===== config.mk =====
export PLATFORM = asap7
export DESIGN_NAME = dsp_load_sequencer
export DESIGN_NICKNAME = d
export VERILOG_FILES = /design/src/rtl/dsp_load_sequencer.sv
export SDC_FILE = /design/constraint.sdc
export NUM_CORES = 1
export LEC_CHECK = 0
export BUFFER_PORTS_ARGS = -buffer_cell BUFx2_ASAP7_75t_R
export CAP_MARGIN = 20
export CORE_UTILIZATION = 30
export CORNER = TC
export CTS_BUF_LIST = BUFx4_ASAP7_75t_R BUFx8_ASAP7_75t_R
export DETAILED_ROUTE_END_ITERATION = 6
export PLACE_DENSITY = 0.5
export SYNTH_ARGS = -nofsm -noshare
export SYNTH_HDL_FRONTEND = slang
export SYNTH_SLANG_ARGS = --single-unit

===== constraint.sdc =====
# times in ps, capacitances in fF
create_clock -name clk -period 390 [get_ports clk]
set_input_delay 19.5 -clock clk [delete_from_list [all_inputs] [get_ports clk]]
set_output_delay 19.5 -clock clk [all_outputs]
set_load 5 [all_outputs]

===== src/rtl/dsp_load_sequencer.sv =====
// DSP load sequencer: ramps column enables, then toggle rate, up and down.
// Optional activity monitor on act_cnt: define DSP_LOAD_SEQ_ACT_MON_EN.
module dsp_load_sequencer #(
  parameter int NUM_DSP_COLUMN = 5,
  parameter int DWELL_CYCLES   = 1024,
  parameter int RATE_STEP      = 10
) (
  input  logic                      clk,
  input  logic                      rst,
  input  logic                      start,
  input  logic                      stop,
  input  logic [6:0]                target_rate,
  input  logic                      dsp_top_o,
  output logic                      dsp_rst,
  output logic [NUM_DSP_COLUMN-1:0] col_en,
  output logic [6:0]                TOGGLE_RATE,
  output logic                      busy,
  output logic                      at_target,
  output logic [15:0]               act_cnt
);

  localparam int DCW =
    (DWELL_CYCLES > 2) ? $clog2(DWELL_CYCLES) : 1;
  localparam logic [DCW-1:0] DWELL_LAST =
    DCW'(DWELL_CYCLES - 1);
  localparam logic [DCW-1:0] DWELL_ONE = DCW'(1);
  localparam logic [7:0] STEP8 = 8'(RATE_STEP);
  localparam logic [6:0] STEP7 = 7'(RATE_STEP);
  localparam logic [6:0] MAX_RATE = 7'd100;
  localparam logic [NUM_DSP_COLUMN-1:0] COL_ALL = '1;
  localparam logic [NUM_DSP_COLUMN-1:0] COL_ONE =
    NUM_DSP_COLUMN'(1);

  typedef enum logic [2:0] {
    S_IDLE,
    S_COL_UP,
    S_RATE_UP,
    S_HOLD,
    S_RATE_DOWN,
    S_COL_DOWN
  } state_t;

  state_t                    r_state;
  logic [NUM_DSP_COLUMN-1:0] r_col;
  logic [6:0]                r_rate;
  logic [DCW-1:0]            r_dwell;
  logic                      r_stopping;
  logic                      r_busy;
  logic                      r_at;
  logic                      r_dsp_rst;

  state_t                    w_state_nx;
  logic [NUM_DSP_COLUMN-1:0] w_col_nx;
  logic [6:0]                w_rate_nx;
  logic [DCW-1:0]            w_dwell_nx;
  logic                      w_stop_nx;
  logic [6:0]                w_tgt;
  logic [6:0]                w_floor;
  logic [7:0]                w_sum;
  logic [6:0]                w_rate_up;
  logic [6:0]                w_rate_dn;
  logic                      w_step;

  // Effective target and the saturating ramp arithmetic.
  always_comb begin
    w_tgt     = (target_rate > MAX_RATE) ? MAX_RATE : target_rate;
    w_floor   = r_stopping ? 7'd0 : w_tgt;
    w_sum     = {1'b0, r_rate} + STEP8;
    w_rate_up = (w_sum > {1'b0, w_tgt}) ? w_tgt : w_sum[6:0];
    w_rate_dn = ({1'b0, r_rate} > ({1'b0, w_floor} + STEP8)) ?
                (r_rate - STEP7) : w_floor;
    w_step    = (r_dwell == DWELL_LAST);
  end

  // Next-state and next-output decode.
  always_comb begin
    w_state_nx = r_state;
    w_col_nx   = r_col;
    w_rate_nx  = r_rate;
    w_stop_nx  = r_stopping;
    w_dwell_nx = w_step ? '0 : r_dwell + DWELL_ONE;
    unique case (r_state)
      S_IDLE: begin
        w_dwell_nx = '0;
        if (start && !stop) begin
          w_state_nx = S_COL_UP;
          w_col_nx   = COL_ONE;
          w_rate_nx  = 7'd0;
          w_stop_nx  = 1'b0;
        end
      end
      S_COL_UP: begin
        if (stop) begin
          w_state_nx = S_RATE_DOWN;
          w_stop_nx  = 1'b1;
          w_dwell_nx = '0;
        end else if (w_step) begin
          if (r_col == COL_ALL) begin
            w_state_nx = S_RATE_UP;
            w_rate_nx  = w_rate_up;
          end else begin
            w_col_nx = (r_col << 1) | COL_ONE;
          end
        end
      end
      S_RATE_UP: begin
        if (stop) begin
          w_state_nx = S_RATE_DOWN;
          w_stop_nx  = 1'b1;
          w_dwell_nx = '0;
        end else if (w_step) begin
          if (r_rate == w_tgt) w_state_nx = S_HOLD;
          else                 w_rate_nx  = w_rate_up;
        end
      end
      S_HOLD: begin
        w_dwell_nx = '0;
        if (stop) begin
          w_state_nx = S_RATE_DOWN;
          w_stop_nx  = 1'b1;
        end else if (w_tgt > r_rate) begin
          w_state_nx = S_RATE_UP;
        end else if (w_tgt < r_rate) begin
          w_state_nx = S_RATE_DOWN;
          w_stop_nx  = 1'b0;
        end
      end
      S_RATE_DOWN: begin
        if (stop) begin
          w_stop_nx  = 1'b1;
          w_dwell_nx = '0;
        end else if (w_step) begin
          if (r_rate == w_floor)
            w_state_nx = r_stopping ? S_COL_DOWN : S_HOLD;
          else
            w_rate_nx = w_rate_dn;
        end
      end
      S_COL_DOWN: begin
        if (w_step) begin
          w_col_nx = r_col >> 1;
          if ((r_col >> 1) == '0) w_state_nx = S_IDLE;
        end
      end
      default: begin
        w_state_nx = S_IDLE;
        w_dwell_nx = '0;
      end
    endcase
  end

  // State and registered outputs.
  always_ff @(posedge clk) begin
    if (rst) begin
      r_state    <= S_IDLE;
      r_col      <= '0;
      r_rate     <= 7'd0;
      r_dwell    <= '0;
      r_stopping <= 1'b0;
      r_busy     <= 1'b0;
      r_at       <= 1'b0;
      r_dsp_rst  <= 1'b1;
    end else begin
      r_state    <= w_state_nx;
      r_col      <= w_col_nx;
      r_rate     <= w_rate_nx;
      r_dwell    <= w_dwell_nx;
      r_stopping <= w_stop_nx;
      r_busy     <= (w_state_nx != S_IDLE);
      r_at       <= (w_state_nx == S_HOLD);
      r_dsp_rst  <= (w_state_nx == S_IDLE);
    end
  end

  assign dsp_rst     = r_dsp_rst;
  assign col_en      = r_col;
  assign TOGGLE_RATE = r_rate;
  assign busy        = r_busy;
  assign at_target   = r_at;

`ifdef DSP_LOAD_SEQ_ACT_MON_EN
  logic        r_prev;
  logic [15:0] r_win;
  logic [15:0] r_tcnt;
  logic [15:0] r_act;
  logic        w_edge;
  logic [15:0] w_tnx;

  // Saturating transition count including this cycle's edge.
  always_comb begin
    w_edge = dsp_top_o ^ r_prev;
    w_tnx  = (r_tcnt == 16'hFFFF) ? r_tcnt : r_tcnt + 16'(w_edge);
  end

  // 65536-cycle window; publish the count at each window end.
  always_ff @(posedge clk) begin
    if (rst) begin
      r_prev <= 1'b0;
      r_win  <= '0;
      r_tcnt <= '0;
      r_act  <= '0;
    end else begin
      r_prev <= dsp_top_o;
      r_win  <= r_win + 16'd1;
      if (r_win == 16'hFFFF) begin
        r_act  <= w_tnx;
        r_tcnt <= '0;
      end else begin
        r_tcnt <= w_tnx;
      end
    end
  end

  assign act_cnt = r_act;
`else
  logic w_unused;
  assign w_unused = dsp_top_o;
  assign act_cnt  = 16'd0;
`endif

endmodule


==> results of run 1 <==
-- final cells by class --
| cell class | count | area (um^2) |
|---|---|---|
| clock buffer | 7 | 0.787 |
| tap | 90 | 2.62 |
| clock inverter | 1 | 0.0729 |
| inverter | 33 | 1.47 |
| multi-input combinational | 294 | 31.9 |
| sequential | 29 | 8.46 |
| timing repair buffer | 77 | 6.77 |
| fill | 779 | 96.1 |
| tie | 16 | 0.700 |
-- cells by family (layout without fill, tap and decap cells) --
logic type | after synthesis | in the layout | share of synthesized area
fa+ha+maj | 7 | 7 | 0.0201
compound gates | 126 | 126 | 0.322
other cells | 1 | 16 | 0.000959
buf+inv | 77 | 118 | 0.113
flops | 29 | 29 | 0.185
xor+xnor | 18 | 18 | 0.0636
simple gates | 143 | 143 | 0.295
-- path summary, 6_finish.rpt --
kind,cells after the start,endpoint,start,slack (ps)
max,11,TOGGLE_RATE[0]$_SDFFE_PP0P_,TOGGLE_RATE[0]$_SDFFE_PP0P_,6
min,3,col_en[0]$_SDFFE_PP0P_,rst,13
max reg2reg,11,TOGGLE_RATE[0]$_SDFFE_PP0P_,TOGGLE_RATE[0]$_SDFFE_PP0P_,6
min reg2reg,1,col_en[0]$_SDFFE_PP0P_,col_en[0]$_SDFFE_PP0P_,62
-- where the power goes --
part           switching, mW  internal, mW  leakage [nW]
clock                 0.0309        0.0371          1.03
sequential           0.00353        0.0937          6.42
combinational         0.0722        0.0648          41.3
-- worst max-delay path, cell delays in order (launching register included) --
cell and delay [ps]:
DFFHQNx1 66, OA33x2 43, OA211x2 36, OA33x2 37, OA21x2 20, MAJx2 29
AO32x1 31, AOI211x1 18, BUFx6f 27, AND3x1 26, AO21x1 19, AO21x2 20
-- synth_stat cells --
cell,count,area [um^2]
XNOR2x1,1,0.175
OR2x2,5,0.437
OR4x1,6,0.612
AND4x1,12,1.22
AND2x2,18,1.57
AOI221x1,2,0.408
BUFx6f,3,0.437
OR4x2,2,0.233
INVx1,32,1.40
NAND2x1,19,1.66
OR3x1,25,2.19
OA31x2,4,0.875
MAJx2,7,0.919
OA211x2,24,2.80
AND5x1,3,0.350
AO221x1,2,0.292
NOR2x2,1,0.146
NAND3x1,1,0.160
DFFHQNx1,29,8.46
OA21x2,25,2.55
TIELOx1,1,0.0437
AOI22x1,1,0.146
BUFx2,36,2.62
NOR3x1,4,0.642
OAI21x1,15,1.75
AO33x2,1,0.146
BUFx3,3,0.262
XNOR2x2,11,1.76
XOR2x2,6,0.962
AO22x1,1,0.131
AO21x1,22,1.92
OR2x6,1,0.175
AO32x1,8,0.933
OR5x1,1,0.117
OA22x2,2,0.292
AOI21x1,12,1.40
AO21x2,2,0.204
BUFx4f,1,0.117
OA33x2,2,0.292
BUFx12f,1,0.262
AOI211x1,3,0.525
INVx3,1,0.0729
NOR2x1,14,1.22
AND3x1,31,2.71
-- cell usage in the layout (no fill, tap or decap), types with 2 or more instances in the layout --
master,Yosys,final
BUFx4,0,6
OA21x2,25,25
OA31x2,4,4
NAND2x1,19,19
OAI21x1,15,15
AND4x1,12,12
AO21x1,22,22
XNOR2x2,11,11
BUFx2,36,26
INVx3,1,2
AOI21x1,12,12
AO21x2,2,2
AOI211x1,3,3
OR4x2,2,2
AO221x1,2,2
TIELOx1,1,16
OR4x1,6,6
BUFx6f,3,7
AO32x1,8,8
AND2x2,18,18
INVx1,32,32
AND3x1,31,31
NOR2x1,14,14
OA211x2,24,24
DFFHQNx1,29,29
OR2x2,5,5
BUFx3,3,44
MAJx2,7,7
AND5x1,3,3
OA22x2,2,2
OR3x1,25,25
AOI221x1,2,2
XOR2x2,6,6
OA33x2,2,2
NOR3x1,4,4
-- layer usage --
| layer | vias up | GRT usage | part of all wire |
|---|---|---|---|
| M7 | - | 0 | 0 |
| M6 | 0 | 0 | 0 |
| M5 | 0 | 0.0163 | 0.025 |
| M4 | 31 | 0.0114 | 0.052 |
| M3 | 151 | 0.126 | 0.50 |
| M2 | 2078 | 0.148 | 0.43 |
| M1 | 1531 | - | - |
-- registers in the layout (all words and copies together), names as in the netlist --
name,cells
TOGGLE_RATE,7
at_target,1
busy,1
col_en,5
dsp_rst,1
r_dwell,10
r_state,3
r_stopping,1
-- stage by stage --
stage | hold slack [ps] | setup TNS, ps | std cells
final | 13.0 | 0 | 547
after global routing | 14.7 | -5.07 | 547
after CTS | 13.5 | 0 | 545
after detailed placement | 59.3 | 0 | 536
after global placement | 59.2 | 0 | 536
after floorplan | 43.1 | -105 | 416
-- repair_timing --
item,4_1_cts,5_1_grt
setup buffers,0,2
setup endpoints to repair,0,3
hold endpoints to repair,2,0
resized for setup,0,0
hold buffers,1,0
==> impl_metrics.ini, run 1 <==
[cts]
cts.sinks = 29
insertion_delay_ps = 54
path_clk_slew_ps = 20
cts_made_buffers = 5
clockBufferDepth = 2
cts_root_buffer = BUFx4
tritoncts = built
htreeDepth = 2

[routing]
drt_iter0_drc = 69
drc_errors = 0
wirelength_m2_um = 447
routed_via_density = 6.93
ant_nets = 0
drtPass1Iterations = 4
vias = 3791
wl_m4_um = 55
wl_m3_um = 519
routedWlPerCell_um = 1.92
drt_wl_total_um = 1050

[grt]
grtUsageTotal = 0.0623
overflow = 0
grt_max_degree = 19
grt_pass1_wl_um = 1700
first_global_vias = 3517

[synth]
ys_ff_latch = 29
yosysWarnings = 1
netlist_area_um2 = 45.6
postSynthAreaPerCell_um2 = 0.114
postSynthCellCount = 401
synth_cell_type_count = 44
synth_seq_area_share = 0.185

[placement]
io_buffers = 25
dpl.hpwl_um = 831
routabilityCongestion = 0.554
place_area_um2 = 51.7
post-place-ws_ps = 5.35

[timing]
fin_skew_ps = 3.12
hold_viol_final = 0
tightest_slew_ps = 76.4
relSlewSlack = 0.761
fmax_mhz = 2600
rsz0062_at_grt = yes
slew_violations = 0
min_period_ps = 384
timing.final.crit_share = 0.985
setup_viol = 0
setup_slack_ps = 6.04

[cells_and_area]
diodes = 0
final_area_um2 = 52.8
nNetsFinal = 468
drive_above_1_share = 0.431
syn2layout_area_growth_pct = 15.8
final_core_util = 0.355

[power]
cellLeakagePower_nw = 48.7
ir_drop_mv = 1.35
powerDensity_mw_per_mm2 = 5720
power_mw = 0.302

[die]
ios = 43
fp.dieW_um = 14.3
placementRows = 45
core-area_um2 = 149
die_h_um = 14.3
initial_core_util = 0.306
die_area_um2 = 205

[setup_path]
required_ps = 435
cp-end-kind = register
worst_ep_arrival_time_ps = 429
path_max_fanout = 12
worstSetupPathType = register to register
critPathLaunchType = register

[flow_run]
drv_cap = 0

[run_status]
outcome = finished, final reports clean

[worst_hold_path]
hp-class = input port to register
(Power assumes the default switching activity.)
==> run 2: changes to the inputs <==
- CORE_MARGIN: unset -> 1
- GPL_ROUTABILITY_DRIVEN: unset -> 1
- PLACE_DENSITY: 0.5 -> 0.55
==> impl_metrics.ini, run 2 (synthesis results as in run 1) <==
[routing]
drt_iter0_drc = 81
drc_errors = 0
wl_m3_um = 518
routed_via_density = 7.10
ant_nets = 0
wl_m4_um = 74
routedWlPerCell_um = 1.91
drtPass1Iterations = 4
drt_wl_total_um = 1040
wirelength_m2_um = 423
vias = 3862
top_layer = M5

[power]
pwr-share-seq = 0.332
ir_drop_mv = 1.60
pwr-share-comb = 0.470
internal_power_mw = 0.185
power.switching_mw = 0.108
p_clk_frac = 0.198
power_mw = 0.293
cellLeakagePower_nw = 48.3
powerDensity_mw_per_mm2 = 5580
swShare = 0.369

[cells_and_area]
layout_commonest_cell = BUFx3
fillers = 765
diodes = 0
syn2layout_area_growth_pct = 15.1
stdcell_count = 544
nNetsFinal = 465
largest_reg_flops = 10
multiInputGateArea_um2 = 32.0
drive_above_1_share = 0.430
regArea_um2 = 8.46
most-common-layout-cells = 40 x BUFx3, 32 x INVx1, 31 x AND3x1, 29 x DFFHQNx1, 26 x BUFx2
largest_register = r_dwell

[setup_path]
required_ps = 435
worst_ep_arrival_time_ps = 431
path_max_fanout = 12
cp-end-kind = register
worstSetupPathType = register to register
critPathLaunchType = register

[cts]
path_clk_slew_ps = 20
clockBufferDepth = 2
cts.sinks = 29
cts_root_buffer = BUFx4
insertion_delay_ps = 55
htreeDepth = 2
cts_made_buffers = 5
tritoncts = built

[grt]
grt_max_degree = 19
grt_pass1_wl_um = 1670
grtUsageTotal = 0.0603
overflow = 0
first_global_vias = 3530

[die]
initial_core_util = 0.306
die_area_um2 = 205
die_h_um = 14.3
core-area_um2 = 149
placementRows = 45
fp.dieW_um = 14.3
ios = 43

[timing]
fin_skew_ps = 3.84
hold_viol_final = 0
fmax_mhz = 2600
relSlewSlack = 0.747
min_period_ps = 385
tightest_slew_ps = 81.0
rsz0062_at_grt = yes
slew_violations = 0
setup_slack_ps = 4.70
timing.final.crit_share = 0.988
setup_viol = 0

[placement]
io_buffers = 25
dp.cells = 531
post-place-ws_ps = 0.537
routabilityCongestion = 0.524
dpl.hpwl_um = 815

[run_status]
outcome = finished, final reports clean

[flow_run]
drv_cap = 0

[worst_hold_path]
hp-class = input port to register
-- run 2: cell types whose count changed in the layout (fill, tap and decap cells not counted) --
cell / change
BUFx3: -4
AO221x2: +1
INVx4: +1
BUFx6f: +1
INVx3: -1
INVx2: +2
AO221x1: -1
BUFx4: -1
BUFx8: -1
-- run 2: area by class of cell --
cell class              instances  share of cell area
clock buffers                   5             0.00972
clock inverters                 3             0.00389
inverters                      33              0.0281
multi-input cells             294               0.609
flip-flops and latches         29               0.161
well taps                      90              0.0500
tie cells                      16              0.0133
repair buffers                 74               0.125
-- run 2: path summary, 6_finish.rpt --
kind,slack (ps),from,endpoint,cells past startpoint
setup / recovery,5,TOGGLE_RATE[0]$_SDFFE_PP0P_,TOGGLE_RATE[0]$_SDFFE_PP0P_,11
hold reg to reg,62,col_en[0]$_SDFFE_PP0P_,col_en[0]$_SDFFE_PP0P_,1
setup reg to reg,5,TOGGLE_RATE[0]$_SDFFE_PP0P_,TOGGLE_RATE[0]$_SDFFE_PP0P_,11
hold / removal,13,rst,col_en[0]$_SDFFE_PP0P_,3
-- run 2: metrics by stage --
step / hold WS [ps] / util / setup TNS [ps] / area, um^2
finish: 13.4 / 0.352 / 0 / 52.5
global route: 15.3 / 0.352 / -3.64 / 52.5
CTS: 14.5 / 0.350 / 0 / 52.1
detailed placement: 57.6 / 0.344 / 0 / 51.3
global placement: 57.8 / 0.344 / 0 / 51.3
floorplan: 43.1 / - / -105 / 46.3
-- run 2: power by group through the flow --
stage          Sequential [mW]  Clock (mW)  Combinational (mW)
2_1_floorplan            0.100           0               0.113
3_3_place_gp             0.101           0               0.134
3_5_place_dp             0.100           0               0.135
4_1_cts                 0.0971      0.0596               0.135
5_1_grt                 0.0973      0.0620               0.144
6_report                0.0972      0.0578               0.138
-- run 2: layer usage --
metal	vias to the layer above	track usage
M1	1525	-
M2	2116	0.141
M3	192	0.125
M4	29	0.0116
M5	0	0.0123
M6	0	0
M7	-	0
-- run 2: repair_timing --
| action | 4_1_cts | 5_1_grt |
|---|---|---|
| resized for setup | 0 | 1 |
| setup buffers | 0 | 4 |
| hold endpoints to repair | 2 | 0 |
| setup endpoints to repair | 0 | 3 |
| hold buffers | 1 | 0 |
-- run 2: critical path, cell delays in order, from the launching register on --
cell and delay (ps):
DFFHQNx1 65, OA33x2 42, OA211x2 36, OA33x2 37, OA21x2 20, MAJx2 29, AO32x1 31, AOI211x1 19
BUFx6f 27, AND3x1 27, AO21x1 20, AO21x2 20
